File: config.mk
export PLATFORM = ihp-sg13g2
export DESIGN_NAME = dbg_axi_initiator
export DESIGN_NICKNAME = d
export VERILOG_FILES = /design/src/rtl/dbg_axi_initiator.sv
export SDC_FILE = /design/constraint.sdc
export NUM_CORES = 1
export LEC_CHECK = 0
export ABC_AREA = 1
export BUFFER_PORTS_ARGS = -buffer_cell sg13g2_buf_4
export CAP_MARGIN = 20
export CELL_PAD_IN_SITES_DETAIL_PLACEMENT = 1
export CELL_PAD_IN_SITES_GLOBAL_PLACEMENT = 1
export CORE_UTILIZATION = 40
export CTS_CLUSTER_SIZE = 4
export DETAILED_ROUTE_END_ITERATION = 7
export PLACE_DENSITY = 0.85
export SLEW_MARGIN = 25
export SYNTH_ARGS = -nofsm -noshare
export SYNTH_HDL_FRONTEND = slang
export SYNTH_SLANG_ARGS = --single-unit
File: constraint.sdc
create_clock -name CLK -period 1.69 [get_ports CLK]
set_clock_uncertainty 0.05 [all_clocks]
set_input_delay 0.338 -clock CLK [delete_from_list [all_inputs] [get_ports CLK]]
set_output_delay 0.338 -clock CLK [all_outputs]
set_load 0.03 [all_outputs]
File: src/rtl/dbg_axi_initiator.sv
// rtl/dbg_axi_initiator.sv - single-outstanding AXI4 initiator for the debug fabric
module dbg_axi_initiator #(
    parameter int unsigned TIMEOUT = 1024
) (
    input  logic        CLK,
    input  logic        RSTn,
    input  logic        req_valid,
    output logic        req_ready,
    input  logic        req_write,
    input  logic [3:0]  req_id,
    input  logic [31:0] req_addr,
    input  logic [63:0] req_wdata,
    input  logic [7:0]  req_wstrb,
    output logic        rsp_valid,
    input  logic        rsp_ready,
    output logic        rsp_write,
    output logic [3:0]  rsp_id,
    output logic [1:0]  rsp_resp,
    output logic [63:0] rsp_rdata,
    output logic        rsp_idmis,
    output logic [3:0]  M_AWID,
    output logic [31:0] M_AWADDR,
    output logic        M_AWVALID,
    input  logic        M_AWREADY,
    output logic [63:0] M_WDATA,
    output logic [7:0]  M_WSTRB,
    output logic        M_WVALID,
    input  logic        M_WREADY,
    input  logic [3:0]  M_BID,
    input  logic [1:0]  M_BRESP,
    input  logic        M_BVALID,
    output logic        M_BREADY,
    output logic [3:0]  M_ARID,
    output logic [31:0] M_ARADDR,
    output logic        M_ARVALID,
    input  logic        M_ARREADY,
    input  logic [3:0]  M_RID,
    input  logic [63:0] M_RDATA,
    input  logic [1:0]  M_RRESP,
    input  logic        M_RVALID,
    output logic        M_RREADY
);

    typedef enum logic [2:0] {IDLE, WADDR, WRESP, RADDR, RDATA, RSP} state_t;

    state_t      state_q, state_d;
    logic        write_q, write_d;
    logic [3:0]  id_q, id_d;
    logic [31:0] addr_q, addr_d;
    logic [63:0] wdata_q, wdata_d;
    logic [7:0]  wstrb_q, wstrb_d;
    logic        awvalid_q, awvalid_d;
    logic        wvalid_q, wvalid_d;
    logic        arvalid_q, arvalid_d;
    logic [3:0]  rid_q, rid_d;
    logic [1:0]  resp_q, resp_d;
    logic [63:0] rdata_q, rdata_d;
    logic        idmis_q, idmis_d;
    logic        timeout;

`ifdef DBG_AXI_TIMEOUT_EN
    localparam logic [15:0] TO_LAST = 16'(TIMEOUT - 1);
    logic [15:0] cnt_q, cnt_d;

    always_ff @(posedge CLK or negedge RSTn) begin
        if (!RSTn) cnt_q <= '0;
        else       cnt_q <= cnt_d;
    end

    assign cnt_d   = (state_q == WRESP || state_q == RDATA) ? cnt_q + 16'd1 : '0;
    assign timeout = (cnt_q == TO_LAST);
`else
    assign timeout = 1'b0;
`endif

    always_ff @(posedge CLK or negedge RSTn) begin
        if (!RSTn) begin
            state_q   <= IDLE;
            write_q   <= 1'b0;
            id_q      <= '0;
            addr_q    <= '0;
            wdata_q   <= '0;
            wstrb_q   <= '0;
            awvalid_q <= 1'b0;
            wvalid_q  <= 1'b0;
            arvalid_q <= 1'b0;
            rid_q     <= '0;
            resp_q    <= '0;
            rdata_q   <= '0;
            idmis_q   <= 1'b0;
        end else begin
            state_q   <= state_d;
            write_q   <= write_d;
            id_q      <= id_d;
            addr_q    <= addr_d;
            wdata_q   <= wdata_d;
            wstrb_q   <= wstrb_d;
            awvalid_q <= awvalid_d;
            wvalid_q  <= wvalid_d;
            arvalid_q <= arvalid_d;
            rid_q     <= rid_d;
            resp_q    <= resp_d;
            rdata_q   <= rdata_d;
            idmis_q   <= idmis_d;
        end
    end

    always_comb begin
        state_d   = state_q;
        write_d   = write_q;
        id_d      = id_q;
        addr_d    = addr_q;
        wdata_d   = wdata_q;
        wstrb_d   = wstrb_q;
        awvalid_d = awvalid_q;
        wvalid_d  = wvalid_q;
        arvalid_d = arvalid_q;
        rid_d     = rid_q;
        resp_d    = resp_q;
        rdata_d   = rdata_q;
        idmis_d   = idmis_q;
        case (state_q)
            IDLE: begin
                if (req_valid) begin
                    write_d   = req_write;
                    id_d      = req_id;
                    addr_d    = req_addr;
                    wdata_d   = req_wdata;
                    wstrb_d   = req_wstrb;
                    awvalid_d = req_write;
                    wvalid_d  = req_write;
                    arvalid_d = !req_write;
                    state_d   = req_write ? WADDR : RADDR;
                end
            end
            WADDR: begin
                if (M_AWREADY) awvalid_d = 1'b0;
                if (M_WREADY)  wvalid_d  = 1'b0;
                if ((!awvalid_q || M_AWREADY) && (!wvalid_q || M_WREADY)) state_d = WRESP;
            end
            WRESP: begin
                if (M_BVALID) begin
                    rid_d   = M_BID;
                    resp_d  = M_BRESP;
                    rdata_d = '0;
                    idmis_d = (M_BID != id_q);
                    state_d = RSP;
                end else if (timeout) begin
                    rid_d   = id_q;
                    resp_d  = 2'b11;
                    rdata_d = '0;
                    idmis_d = 1'b0;
                    state_d = RSP;
                end
            end
            RADDR: begin
                if (M_ARREADY) begin
                    arvalid_d = 1'b0;
                    state_d   = RDATA;
                end
            end
            RDATA: begin
                if (M_RVALID) begin
                    rid_d   = M_RID;
                    resp_d  = M_RRESP;
                    rdata_d = M_RDATA;
                    idmis_d = (M_RID != id_q);
                    state_d = RSP;
                end else if (timeout) begin
                    rid_d   = id_q;
                    resp_d  = 2'b11;
                    rdata_d = '0;
                    idmis_d = 1'b0;
                    state_d = RSP;
                end
            end
            RSP: begin
                if (rsp_ready) state_d = IDLE;
            end
            default: state_d = IDLE;
        endcase
    end

    assign req_ready = (state_q == IDLE);
    assign rsp_valid = (state_q == RSP);
    assign rsp_write = write_q;
    assign rsp_id    = rid_q;
    assign rsp_resp  = resp_q;
    assign rsp_rdata = rdata_q;
    assign rsp_idmis = idmis_q;

    assign M_AWID    = id_q;
    assign M_AWADDR  = addr_q;
    assign M_AWVALID = awvalid_q;
    assign M_WDATA   = wdata_q;
    assign M_WSTRB   = wstrb_q;
    assign M_WVALID  = wvalid_q;
    assign M_ARID    = id_q;
    assign M_ARADDR  = addr_q;
    assign M_ARVALID = arvalid_q;

`ifdef DBG_AXI_TIMEOUT_EN
    assign M_BREADY = (state_q == WRESP) || (state_q == IDLE);
    assign M_RREADY = (state_q == RDATA) || (state_q == IDLE);
`else
    assign M_BREADY = (state_q == WRESP);
    assign M_RREADY = (state_q == RDATA);
`endif

endmodule

## Yosys cells after proc, flatten, opt, wreduce, memory -nomap -nowiden

Index checks and enable logic that the tools add are counted.
W data, S select, Z words.

- Register bits after elaboration: 186
- Latch bits: 0
- RAM bits: 0
- Bits in read-only memories: 0
- Input bits: 194
- Output and inout bits: 223
- Logic and storage cells: 72
- Memories: 0

- Add/sub/neg operators: 0
- $mul: 0
- Div/mod/pow operators: 0
- Order comparisons: 0
- Equality and inequality tests: 15
- Shifts and indexed selects: 0
- Mux-type cells: 28
- Bitwise operators: 0
- Reduce and logical (&&, ||, !) cells: 16

Operators by type and width:

| kind | count |
|---|---|
| $mux W64 | 2 |
| $pmux W64 S2 | 1 |
| $mux W3 | 6 |
| $pmux W3 S6 | 1 |
| $ne A2 B2 Y1 const B | 7 |
| $reduce_and A3 Y1 | 4 |
| $mux W4 | 2 |
| $ne A4 B4 Y1 | 2 |
| $pmux W1 S2 | 4 |
| $pmux W4 S2 | 1 |
| $mux W1 | 7 |
| $eq A3 B2 Y1 const B | 2 |
| $eq A3 B3 Y1 const B | 2 |
| $mux W2 | 3 |
| $reduce_and A6 Y1 | 1 |
| $reduce_bool A2 Y1 | 3 |
| $pmux W2 S2 | 1 |
| $eq A3 B1 Y1 const B | 1 |
| $logic_not A1 Y1 | 3 |
| $logic_not A3 Y1 | 1 |
| $logic_or A1 B1 Y1 | 2 |
| $ne A2 B1 Y1 const B | 1 |
| $reduce_and A2 Y1 | 1 |
| $logic_and A1 B1 Y1 | 1 |

## Logic depth before layout (Yosys ltp)

Gate-level depths: netlist of run 1.

- Word-level depth: 5
- Mapped depth: 11
- Gate-level depth less buffers: 9

## Worst setup path after synthesis of run 1

Ideal clock, no wire load.

- Path kind: register to register
- Start: register state_q[2]
- End: register state_q[0]
- Library setup time: 0.127 ns
- Arrival time: 1.027 ns
- Required time: 1.513 ns
- Setup slack: 0.486 ns
- Cell stages (with the launch flop): 8
- Path buffers: 1
- Clock period less this slack: 1.204 ns
- Cells stage by stage: dfrbpq_1 -> buf_4 -> inv_1 -> nor3_1 -> a21oi_1 -> nand2_2 -> nand2_1 -> o21ai_1

- Longest elaborated chain between the ends: 3
- Elaborated cells on any way between the ends: 14
- Those cells by class: eq/ne: 11; mux: 1; reduce/logical: 2

RTL lines:

| element | line | RTL |
|---|---|---|
| from (decl) | 46 | `state_t state_q, state_d;` |
| from (signal assigned) | 92 | `state_q <= state_d;` |
| $eq A3 B3 Y1 * | - |  |
| net rsp_valid | 14 | `output logic rsp_valid,` |
| $ne A2 B1 Y1 (no line) | - |  |
| $reduce_and A6 Y1 (no line) | - |  |

Mark *: on every way through the listed nets, which the timed path passes. The rest lies on a longest branch.
A chain may end at the register's enable or synchronous reset.

## Final worst setup path of run 1

- Start: register state_q[0]
- End: register addr_q[21], in the netlist M_ARADDR[21]

- Longest elaborated chain between the ends: 2

RTL lines:

| element | line | RTL |
|---|---|---|
| $logic_not A3 Y1 | 122 | `case (state_q)` |
| $reduce_and A2 Y1 (no line) | - |  |
| to (signal assigned) | 95 | `addr_q <= addr_d;` |
| to (decl) | 49 | `logic [31:0] addr_q, addr_d;` |

Every way passes these cells.

==> summary.json, run 1 <==
{
  "portBuffers": {"value": 416},
  "max-clock-path-buffers": {"value": 3},
  "power.leakage": {"value": 946, "unit": "nW"},
  "drtPass1Iterations": {"value": 4},
  "cp-end-kind": {"value": "flop"},
  "numCtsBuffers": {"value": 49},
  "floorplan.tapcells": {"value": 0},
  "sequentialPowerShare": {"value": 43.9, "unit": "%"},
  "final_cell_area": {"value": 21600, "unit": "µm²"},
  "n_antenna_cell": {"value": 0},
  "status": {"value": "finished, violations left"},
  "num_vias": {"value": 6282},
  "synth_fp_nets": {"value": 860},
  "worst_ir_drop_vdd": {"value": 0.0184, "unit": "V"},
  "highest_layer": {"value": "Metal4"},
  "clk_root_buffer_cell": {"value": "sg13g2_buf_8"},
  "hold_class": {"value": "in -> reg"},
  "grt_start_max_net_pins": {"value": 17},
  "critPathLaunchType": {"value": "flop"},
  "remaining_drc_errors": {"value": 0},
  "placed_cells_incl_taps": {"value": 1098},
  "postRouteWirelength": {"value": 41000, "unit": "µm"},
  "antenna_violations_before_repair": {"value": 0},
  "postCtsSetupRepairBufs": {"value": 0},
  "power-per-cell-area": {"value": 1030, "unit": "nW/µm²"},
  "drt-wirelength-per-cell": {"value": 35.5, "unit": "µm"},
  "required": {"value": 1890, "unit": "ps"},
  "rsz0062_at_grt": {"value": "no"},
  "signed_area_change_from_the_synthesized_netlist_to_the_final_layout": {"value": 50.6, "unit": "%"},
  "top_level_ports": {"value": 417},
  "ys_top_cells_by_count": {"value": "sg13g2_dfrbpq_1, sg13g2_mux2_1, sg13g2_nand2_1, sg13g2_inv_1, sg13g2_o21ai_1"},
  "r2r_start": {"value": "state_q[0]"},
  "clock_sink_count": {"value": 186},
  "comb_power_share": {"value": 37.2, "unit": "%"},
  "synth.ff_latch_count": {"value": 186},
  "critical-path-slowest-cell": {"value": "sg13g2_dfrbpq_1"},
  "grt-ovfl-total": {"value": 0},
  "yosysMostFrequentCell": {"value": "sg13g2_dfrbpq_1"},
  "clkTransAtPathRegs": {"value": 30, "unit": "ps"},
  "synth_top_area_cells": {"value": "sg13g2_dfrbpq_1, sg13g2_mux2_1, sg13g2_o21ai_1, sg13g2_nand2_1, sg13g2_inv_1"},
  "clock_tree_from_tritoncts": {"value": "done"},
  "finalHoldViolCount": {"value": 0},
  "worst_hold_check_slack": {"value": 80.5, "unit": "ps"},
  "initial_core_utilization": {"value": 41.0, "unit": "%"},
  "ws_path_type": {"value": "reg -> reg"},
  "whs_endpoint": {"value": "M_ARID[1]"},
  "power.share.clock": {"value": 18.9, "unit": "%"},
  "internal_power": {"value": 15.5, "unit": "mW"},
  "max-slew-margin-rel": {"value": 90.5, "unit": "%"},
  "die-width": {"value": 225, "unit": "µm"},
  "cts_hold_repair.buffers": {"value": 0},
  "maxCapViolCount": {"value": 0},
  "netSwitchingPower": {"value": 6.78, "unit": "mW"},
  "nNetsFinal": {"value": 1343},
  "post_synthesis_cell_count": {"value": 666},
  "sw_share": {"value": 30.4, "unit": "%"},
  "failed_checks": {"value": "fanout limit"},
  "worstHoldPathCells": {"value": 3},
  "core_box_area": {"value": 35000, "unit": "µm²"},
  "synth_seq_area_share": {"value": 63.4, "unit": "%"},
  "tightestPinTransition": {"value": 239, "unit": "ps"},
  "timing.rr.end": {"value": "M_ARADDR[21]"},
  "globalplace.congestion": {"value": 0.597},
  "worst_path_fanout_max": {"value": 8},
  "report.final.slew_viol_count": {"value": 0},
  "detailroute.wirelength.metal3": {"value": 16800, "unit": "µm"},
  "rrSetupSlack": {"value": 170, "unit": "ps"},
  "number_of_setup_violations_in_the_final_report": {"value": 0},
  "setup_total_negative_slack": {"value": 0, "unit": "ps"},
  "max_clock_freq": {"value": 0.658, "unit": "GHz"},
  "worst_skew_pair.late_latency": {"value": 370, "unit": "ps"},
  "die_y": {"value": 225, "unit": "µm"},
  "die_area": {"value": 50400, "unit": "µm²"},
  "global_route_wire_length_before_repair": {"value": 59200, "unit": "µm"},
  "synth.top_cell.area_share": {"value": 63.4, "unit": "%"},
  "r2r_cells": {"value": 7},
  "netlist.top_cell.by_area": {"value": "sg13g2_dfrbpq_1"},
  "detailedRoute.firstIterationViolations": {"value": 288},
  "floorplan.rows": {"value": 49},
  "wl_metal2": {"value": 23700, "unit": "µm"},
  "fanout_violations": {"value": 1},
  "cp_slowest_stage_delay": {"value": 240, "unit": "ps"},
  "post-route-min-period": {"value": 1520, "unit": "ps"},
  "groute.usage.overall": {"value": 10.7, "unit": "%"},
  "post_synth_cell_types": {"value": 22},
  "first_global_vias": {"value": 6933},
  "layoutNonFillerInstCount": {"value": 1153},
  "htree_num_levels": {"value": 5},
  "final.period_utilization": {"value": 89.9, "unit": "%"},
  "synth.avg_cell_area": {"value": 21.6, "unit": "µm²"},
  "synth_area": {"value": 14400, "unit": "µm²"},
  "ys_warn_count": {"value": 1},
  "postCtsResizedCells": {"value": 0},
  "metal4_length": {"value": 500, "unit": "µm"},
  "post_route_cells_drive_above_1_share": {"value": 43.0, "unit": "%"},
  "crit_buf_inv": {"value": 3},
  "synth_flop_cell": {"value": "sg13g2_dfrbpq_1"},
  "detail-route-antenna-nets": {"value": 0},
  "final_util": {"value": 61.8, "unit": "%"},
  "worst_path_dominant_cell_family": {"value": "simple AND/OR/NAND/NOR gates"},
  "critical_path_arrival": {"value": 1720, "unit": "ps"},
  "placed_instance_area": {"value": 20100, "unit": "µm²"},
  "crit_path_cell_trace": {"value": "nor2_2 -> nand2_1 -> nor2_2 -> buf_8 -> buf_1 -> buf_1 -> mux2_1"},
  "min-delay-start": {"value": "req_id[1]"},
  "drt-vias-per-instance": {"value": 5.45},
  "hpwl": {"value": 33700, "unit": "µm"}
}
state kept, by name, summed over array words and instances (netlist names):
register / count
rsp_resp: 2
M_AWVALID: 1
M_WDATA: 64
rsp_idmis: 1
M_WVALID: 1
M_WSTRB: 8
M_ARADDR: 32
rsp_rdata: 64
M_ARID: 4
rsp_id: 4
rsp_write: 1
M_ARVALID: 1
state_q: 3
worst max-delay path by stage:
stage / from / to / slack [ps] / cells after the start
after CTS: state_q[0] / req_ready / 130 / 4
after detailed placement: state_q[0] / M_ARADDR[21] / 170 / 7
after global routing: state_q[0] / M_ARADDR[21] / 60 / 7
final: state_q[0] / M_ARADDR[21] / 170 / 7
after floorplan: state_q[2] / state_q[0] / 490 / 7
after global placement: state_q[0] / M_ARADDR[25] / 240 / 7
placed cells by master (no fill, tap or decap), types with 2 or more instances in the layout:
cell type,count
sg13g2_nor2_1,8
sg13g2_nand2_2,3
sg13g2_nand3_1,14
sg13g2_inv_1,88
sg13g2_nor2b_1,3
sg13g2_buf_16,16
sg13g2_a21oi_1,6
sg13g2_buf_8,36
sg13g2_nand2_1,94
sg13g2_nor2_2,2
sg13g2_nor3_1,2
sg13g2_o21ai_1,81
sg13g2_buf_2,17
sg13g2_a21o_1,3
sg13g2_mux2_1,106
sg13g2_dfrbpq_1,186
sg13g2_nand2b_1,4
sg13g2_buf_4,420
sg13g2_buf_1,61
through the flow:
| stage | setup WS, ps | total power [mW] |
|---|---|---|
| floorplan | 486 | 14.4 |
| global placement | 236 | 18.0 |
| detailed placement | 165 | 18.2 |
| CTS | 132 | 22.5 |
| global route | 63.1 | 23.2 |
| finish | 170 | 22.3 |
layer usage:
layer   global-route usage, %  vias to the layer above
Metal2                   28.6                     2963
Metal4                  0.191                        0
Metal3                   15.4                       70
Metal5                      0                        -
Metal1                      -                     3249
power groups by stage:
stage               clock [mW]  combinational (mW)  sequential, mW
floorplan                    0                3.03            11.4
global placement             0                8.16            9.79
detailed placement           0                8.35            9.83
CTS                       4.27                8.38            9.83
global route              4.46                8.74            9.98
finish                    4.21                8.30            9.81
worst register-to-register path, stage by stage (launching register included):
cell and delay [ps]:
sg13g2_dfrbpq_1 240, sg13g2_nor2_2 180, sg13g2_nand2_1 160, sg13g2_nor2_2 140, sg13g2_buf_8 120, sg13g2_buf_1 90
sg13g2_buf_1 210, sg13g2_mux2_1 220
layout make-up:
cell class              instances  area, µm²
repair buffers                501       6760
clock buffers                  49       1500
multi-input cells             328       3780
clock inverters                 6       32.7
fillers                      2081      13400
flip-flops and latches        186       9110
inverters                      83        454
kinds of logic (layout without fill, tap and decap cells):
| logic type | Yosys count | in the layout | synth area share, % |
|---|---|---|---|
| compound gates | 90 | 90 | 5.76 |
| buf+inv | 152 | 639 | 10.3 |
| flops | 186 | 186 | 63.4 |
| mux | 106 | 106 | 13.4 |
| simple gates | 132 | 132 | 7.16 |
(Power assumes the default switching activity.)
==> inputs of run 2 (changes only) <==
CORE_UTILIZATION = 37   (was 40)
PLACE_DENSITY = 0.79   (was 0.85)
clock period = 1.65 ns   (was 1.69 ns; I/O delays follow)
==> summary.json, run 2 (synthesis results as in run 1) <==
{
  "die_area": {"value": 53900, "unit": "µm²", "change": "was 50400 µm²"},
  "failed_checks": {"value": "fanout limit", "change": "unchanged"},
  "grt_start_max_net_pins": {"value": 17, "change": "unchanged"},
  "tightestPinTransition": {"value": 254, "unit": "ps", "change": "was 239 ps"},
  "numCtsBuffers": {"value": 49, "change": "unchanged"},
  "fanout_violations": {"value": 1, "change": "unchanged"},
  "global_route_wire_length_before_repair": {"value": 57700, "unit": "µm", "change": "was 59200 µm"},
  "floorplan.tapcells": {"value": 0, "change": "unchanged"},
  "critical-path-slowest-cell": {"value": "sg13g2_dfrbpq_1", "change": "unchanged"},
  "top_level_ports": {"value": 417, "change": "unchanged"},
  "die_y": {"value": 232, "unit": "µm", "change": "was 225 µm"},
  "clkTransAtPathRegs": {"value": 30, "unit": "ps", "change": "about the same"},
  "area.sequential": {"value": 9110, "unit": "µm²", "change": "unchanged"},
  "worst_ir_drop_vdd": {"value": 0.0186, "unit": "V", "change": "was 0.0184 V"},
  "remaining_drc_errors": {"value": 0, "change": "unchanged"},
  "drtPass1Iterations": {"value": 4, "change": "unchanged"},
  "post-route-min-period": {"value": 1510, "unit": "ps", "change": "was 1520 ps"},
  "finalHoldViolCount": {"value": 0, "change": "unchanged"},
  "grt-ovfl-total": {"value": 0, "change": "unchanged"},
  "max-slew-margin-rel": {"value": 89.9, "unit": "%", "change": "was 90.5%"},
  "floorplan.rows": {"value": 51, "change": "was 49"},
  "postRouteWirelength": {"value": 39400, "unit": "µm", "change": "was 41000 µm"},
  "drt-wirelength-per-cell": {"value": 34.2, "unit": "µm", "change": "was 35.5 µm"},
  "crit_buf_inv": {"value": 3, "change": "unchanged"},
  "groute.usage.overall": {"value": 9.62, "unit": "%", "change": "was 10.7%"},
  "r2r_start": {"value": "state_q[0]", "change": "unchanged"},
  "postCtsResizedCells": {"value": 0, "change": "unchanged"},
  "mostFrequentLayoutCell": {"value": "sg13g2_buf_4", "change": "unchanged"},
  "layout.cells.most_common_list": {"value": "sg13g2_buf_4, sg13g2_dfrbpq_1, sg13g2_mux2_1", "change": "unchanged"},
  "power.leakage": {"value": 1130, "unit": "nW", "change": "was 946 nW"},
  "number_of_setup_violations_in_the_final_report": {"value": 0, "change": "unchanged"},
  "rsz0062_at_grt": {"value": "no", "change": "unchanged"},
  "max-clock-path-buffers": {"value": 3, "change": "unchanged"},
  "final.fill_count": {"value": 2341, "change": "was 2081"},
  "max_clock_freq": {"value": 0.660, "unit": "GHz", "change": "was 0.658 GHz"},
  "final.period_utilization": {"value": 91.8, "unit": "%", "change": "was 89.9%"},
  "placed_cells_incl_taps": {"value": 1097, "change": "was 1098"},
  "worst_path_fanout_max": {"value": 8, "change": "unchanged"},
  "status": {"value": "finished, violations left", "change": "unchanged"},
  "worst_path_dominant_cell_family": {"value": "simple AND/OR/NAND/NOR gates", "change": "unchanged"},
  "core_box_area": {"value": 37900, "unit": "µm²", "change": "was 35000 µm²"},
  "ws_path_type": {"value": "reg -> reg", "change": "unchanged"},
  "worst_skew_pair.late_latency": {"value": 370, "unit": "ps", "change": "about the same"},
  "n_antenna_cell": {"value": 0, "change": "unchanged"},
  "layoutNonFillerInstCount": {"value": 1153, "change": "unchanged"},
  "drt-vias-per-instance": {"value": 5.34, "change": "was 5.45"},
  "maxCapViolCount": {"value": 0, "change": "unchanged"},
  "portBuffers": {"value": 416, "change": "unchanged"},
  "hold_class": {"value": "in -> reg", "change": "unchanged"},
  "crit_path_cell_trace": {"value": "nor2_2 -> nand2_1 -> nor2_2 -> buf_8 -> buf_1 -> buf_1 -> mux2_1", "change": "unchanged"},
  "die-width": {"value": 232, "unit": "µm", "change": "was 225 µm"},
  "critical_path_arrival": {"value": 1710, "unit": "ps", "change": "was 1720 ps"},
  "critPathLaunchType": {"value": "flop", "change": "unchanged"},
  "required": {"value": 1840, "unit": "ps", "change": "was 1890 ps"},
  "report.final.slew_viol_count": {"value": 0, "change": "unchanged"},
  "detail-route-antenna-nets": {"value": 0, "change": "unchanged"},
  "initial_core_utilization": {"value": 37.9, "unit": "%", "change": "was 41.0%"},
  "nNetsFinal": {"value": 1343, "change": "unchanged"},
  "worst_hold_check_slack": {"value": 78.6, "unit": "ps", "change": "was 80.5 ps"},
  "num_vias": {"value": 6158, "change": "was 6282"},
  "first_global_vias": {"value": 7138, "change": "was 6933"},
  "setup_total_negative_slack": {"value": 0, "unit": "ps", "change": "unchanged"},
  "signed_area_change_from_the_synthesized_netlist_to_the_final_layout": {"value": 50.6, "unit": "%", "change": "about the same"},
  "post_route_cells_drive_above_1_share": {"value": 42.9, "unit": "%", "change": "was 43.0%"},
  "htree_num_levels": {"value": 5, "change": "unchanged"},
  "cp_slowest_stage_delay": {"value": 240, "unit": "ps", "change": "about the same"},
  "clock_sink_count": {"value": 186, "change": "unchanged"},
  "clk_root_buffer_cell": {"value": "sg13g2_buf_8", "change": "unchanged"},
  "startpoint": {"value": "state_q[0]", "change": "unchanged"},
  "hpwl": {"value": 33300, "unit": "µm", "change": "was 33700 µm"},
  "globalplace.congestion": {"value": 0.593, "change": "was 0.597"},
  "detailedRoute.firstIterationViolations": {"value": 354, "change": "was 288"},
  "power-per-cell-area": {"value": 1050, "unit": "nW/µm²", "change": "was 1030 nW/µm²"},
  "clock_tree_from_tritoncts": {"value": "done", "change": "unchanged"},
  "cp-end-kind": {"value": "flop", "change": "unchanged"},
  "antenna_violations_before_repair": {"value": 0, "change": "unchanged"},
  "min-delay-start": {"value": "req_id[1]", "change": "unchanged"},
  "multiInputGateArea": {"value": 3780, "unit": "µm²", "change": "unchanged"}
}
==> run 2: area by class of cell <==
class / count / share of cell area, %
Clock inverter: 6 / 0.151
Sequential cell: 186 / 42.1
Clock buffer: 49 / 6.95
Timing Repair Buffer: 501 / 31.2
Inverter: 83 / 2.10
Multi-Input combinational cell: 328 / 17.5
==> run 2: path summary, 6_finish.rpt <==
check | to | cells past startpoint | slack, ps
setup / recovery | M_WDATA[2] | 7 | 140
hold / removal | M_ARID[1] | 3 | 80
setup reg to reg | M_WDATA[2] | 7 | 140
hold reg to reg | rsp_rdata[15] | 2 | 240
max in group asynchronous | M_ARADDR[6] | 3 | 860
min in group asynchronous | M_ARADDR[23] | 1 | 150
==> run 2: repair_timing <==
action / CTS / global route
hold buffers: 0 / 0
setup endpoints to repair: 0 / 16
endpoints found under the hold margin: 0 / 0
setup buffers: 0 / 1
==> run 2: layer usage <==
| layer | vias up | part of all wire (%) | wire [µm] | track usage, % |
|---|---|---|---|---|
| Metal2 | 2879 | 54 | 21300 | 23.7 |
| Metal4 | 0 | 0.76 | 298 | 0.177 |
| Metal5 | - | 0 | 0 | 0 |
| Metal3 | 28 | 45 | 17800 | 15.5 |
| Metal1 | 3251 | - | - | - |
==> run 2: worst reg2reg max path, stage delays in order (launching register included) <==
cell             delay [ps]
sg13g2_dfrbpq_1         240
sg13g2_nor2_2           190
sg13g2_nand2_1          160
sg13g2_nor2_2           110
sg13g2_buf_8            110
sg13g2_buf_1            110
sg13g2_buf_1            210
sg13g2_mux2_1           210
==> run 2: report_power, final <==
group,internal [mW],switching (mW),total [mW]
clock,2.89,1.41,4.30
combinational,3.93,4.46,8.40
sequential,9.08,0.947,10.0
total,15.9,6.82,22.7
==> run 2: through the flow <==
| stage | util [%] | instance area (µm²) | total power, mW | setup slack [ps] |
|---|---|---|---|---|
| 2_1_floorplan | - | 14400 | 14.7 | 446 |
| 3_3_place_gp | 52.9 | 20100 | 18.4 | 186 |
| 3_5_place_dp | 52.9 | 20100 | 18.6 | 117 |
| 4_1_cts | 57.0 | 21600 | 22.9 | 103 |
| 5_1_grt | 57.0 | 21600 | 23.7 | 14.8 |
| 6_report | 57.0 | 21600 | 22.7 | 135 |
==> inputs of run 3 (changes only) <==
CORE_UTILIZATION = 41   (was 37)
CTS_BUF_LIST = sg13g2_buf_2 sg13g2_buf_4 sg13g2_buf_8   (was default)
PLACE_DENSITY = 0.87   (was 0.79)
clock period = 1.8 ns   (was 1.65 ns; I/O delays follow)
==> summary.json, run 3 (synthesis results as in run 1) <==
{
  "top_level_ports": {"value": 417, "change": "unchanged"},
  "maxCapViolCount": {"value": 0, "change": "unchanged"},
  "cts_hold_repair.buffers": {"value": 0, "change": "unchanged"},
  "antenna_violations_before_repair": {"value": 0, "change": "unchanged"},
  "rrSetupSlack": {"value": 220, "unit": "ps", "change": "was 140 ps"},
  "die_area": {"value": 49400, "unit": "µm²", "change": "was 53900 µm²"},
  "detail-route-antenna-nets": {"value": 0, "change": "unchanged"},
  "grt_start_max_net_pins": {"value": 17, "change": "unchanged"},
  "floorplan.tapcells": {"value": 0, "change": "unchanged"},
  "power-per-cell-area": {"value": 947, "unit": "nW/µm²", "change": "was 1050 nW/µm²"},
  "postRouteWirelength": {"value": 40000, "unit": "µm", "change": "was 39400 µm"},
  "required": {"value": 1930, "unit": "ps", "change": "was 1840 ps"},
  "detailedRoute.firstIterationViolations": {"value": 284, "change": "was 354"},
  "clk_root_buffer_cell": {"value": "sg13g2_buf_8", "change": "unchanged"},
  "drtPass1Iterations": {"value": 4, "change": "unchanged"},
  "nNetsFinal": {"value": 1347, "change": "was 1343"},
  "n_antenna_cell": {"value": 0, "change": "unchanged"},
  "first_global_vias": {"value": 6946, "change": "was 7138"},
  "portBuffers": {"value": 416, "change": "unchanged"},
  "hold_class": {"value": "in -> reg", "change": "unchanged"},
  "fin_ws": {"value": 219, "unit": "ps", "change": "was 135 ps"},
  "worst_hold_check_slack": {"value": 175, "unit": "ps", "change": "was 78.6 ps"},
  "finalHoldViolCount": {"value": 0, "change": "unchanged"},
  "postCtsSetupRepairBufs": {"value": 0, "change": "unchanged"},
  "report.final.slew_viol_count": {"value": 0, "change": "unchanged"},
  "num_vias": {"value": 6300, "change": "was 6158"},
  "htree_num_levels": {"value": 5, "change": "unchanged"},
  "tightestPinTransition": {"value": 384, "unit": "ps", "change": "was 254 ps"},
  "core_box_area": {"value": 34600, "unit": "µm²", "change": "was 37900 µm²"},
  "floorplan.rows": {"value": 49, "change": "was 51"},
  "die-width": {"value": 222, "unit": "µm", "change": "was 232 µm"},
  "detailroute.wirelength.metal3": {"value": 17000, "unit": "µm", "change": "was 17800 µm"},
  "critical_path_arrival": {"value": 1710, "unit": "ps", "change": "about the same"},
  "initial_core_utilization": {"value": 41.6, "unit": "%", "change": "was 37.9%"},
  "layout.cells.most_common_list": {"value": "sg13g2_buf_4, sg13g2_dfrbpq_1, sg13g2_mux2_1", "change": "unchanged"},
  "wl_metal2": {"value": 22100, "unit": "µm", "change": "was 21300 µm"},
  "post-route-min-period": {"value": 1580, "unit": "ps", "change": "was 1510 ps"},
  "failed_checks": {"value": "fanout limit", "change": "unchanged"},
  "max-clock-path-buffers": {"value": 3, "change": "unchanged"},
  "critPathLaunchType": {"value": "flop", "change": "unchanged"},
  "clkTransAtPathRegs": {"value": 30, "unit": "ps", "change": "about the same"},
  "drt-vias-per-instance": {"value": 5.45, "change": "was 5.34"},
  "remaining_drc_errors": {"value": 0, "change": "unchanged"},
  "metal4_length": {"value": 902, "unit": "µm", "change": "was 298 µm"},
  "highest_layer": {"value": "Metal4", "change": "unchanged"},
  "drt-wirelength-per-cell": {"value": 34.6, "unit": "µm", "change": "was 34.2 µm"},
  "number_of_setup_violations_in_the_final_report": {"value": 0, "change": "unchanged"},
  "place_ws": {"value": 220, "unit": "ps", "change": "was 117 ps"},
  "power.leakage": {"value": 923, "unit": "nW", "change": "was 1130 nW"},
  "die_y": {"value": 222, "unit": "µm", "change": "was 232 µm"},
  "report.power.total": {"value": 20.2, "unit": "mW", "change": "was 22.7 mW"},
  "groute.usage.overall": {"value": 10.5, "unit": "%", "change": "was 9.62%"},
  "clock_sink_count": {"value": 186, "change": "unchanged"},
  "max-slew-margin-rel": {"value": 84.7, "unit": "%", "change": "was 89.9%"},
  "postCtsResizedCells": {"value": 0, "change": "unchanged"},
  "hpwl": {"value": 33300, "unit": "µm", "change": "about the same"},
  "globalplace.congestion": {"value": 0.590, "change": "was 0.593"},
  "fanout_violations": {"value": 1, "change": "unchanged"},
  "ws_path_type": {"value": "reg -> reg", "change": "unchanged"},
  "max_clock_freq": {"value": 0.633, "unit": "GHz", "change": "was 0.660 GHz"},
  "final.period_utilization": {"value": 87.8, "unit": "%", "change": "was 91.8%"},
  "grt-ovfl-total": {"value": 0, "change": "unchanged"},
  "signed_area_change_from_the_synthesized_netlist_to_the_final_layout": {"value": 48.4, "unit": "%", "change": "was 50.6%"},
  "worst_path_fanout_max": {"value": 8, "change": "unchanged"},
  "setup_total_negative_slack": {"value": 0, "unit": "ps", "change": "unchanged"},
  "worst_skew_pair.late_latency": {"value": 300, "unit": "ps", "change": "was 370 ps"},
  "post_route_cells_drive_above_1_share": {"value": 42.1, "unit": "%", "change": "was 42.9%"},
  "worst_ir_drop_vdd": {"value": 0.00986, "unit": "V", "change": "was 0.0186 V"},
  "cp-end-kind": {"value": "flop", "change": "unchanged"},
  "rsz0062_at_grt": {"value": "no", "change": "unchanged"},
  "mostFrequentLayoutCell": {"value": "sg13g2_buf_4", "change": "unchanged"},
  "numCtsBuffers": {"value": 49, "change": "unchanged"},
  "global_route_wire_length_before_repair": {"value": 57300, "unit": "µm", "change": "was 57700 µm"},
  "status": {"value": "finished, violations left", "change": "unchanged"},
  "clock_tree_from_tritoncts": {"value": "done", "change": "unchanged"}
}
-- run 3: path summary, 6_finish.rpt --
| kind | from | to | cells past startpoint |
|---|---|---|---|
| min | req_id[1] | M_ARID[1] | 3 |
| max | state_q[0] | M_ARADDR[25] | 6 |
| min in group asynchronous | RSTn | rsp_rdata[60] | 2 |
| max in group asynchronous | RSTn | state_q[2] | 3 |
| min reg2reg | rsp_resp[1] | rsp_resp[1] | 2 |
| max reg2reg | state_q[0] | M_ARADDR[25] | 6 |
-- run 3: power breakdown --
part | total (mW) | switching, mW | internal (mW)
registers | 9.17 | 0.853 | 8.32
logic | 7.84 | 4.17 | 3.68
clock network | 3.18 | 1.17 | 2.00
-- run 3: stage by stage --
step / area, µm² / instances / util (%)
2_1_floorplan: 14400 / 666 / -
3_3_place_gp: 20100 / 1102 / 58.2
3_5_place_dp: 20100 / 1102 / 58.2
4_1_cts: 21300 / 1157 / 61.7
5_1_grt: 21300 / 1157 / 61.7
6_report: 21300 / 1157 / 61.7
-- run 3: layout make-up --
cell class / count / area [µm²]
clock buffer: 49 / 1160
clock inverter: 6 / 32.7
fill: 2072 / 13300
inverter: 83 / 454
multi-input combinational: 328 / 3780
sequential: 186 / 9110
timing repair buffer: 505 / 6790
-- run 3: worst max-delay path, cell delays in order (launching register included) --
cell and delay [ps]:
sg13g2_dfrbpq_1 240, sg13g2_nor2_2 180, sg13g2_nand2_1 170, sg13g2_nor2_2 130, sg13g2_buf_1 210, sg13g2_buf_1 260, sg13g2_mux2_1 220
-- run 3: per-layer routing --
layer	global-route usage (%)	vias to the layer above
Metal1	-	3257
Metal2	27.0	2956
Metal3	15.9	87
Metal4	0.302	0
Metal5	0	-
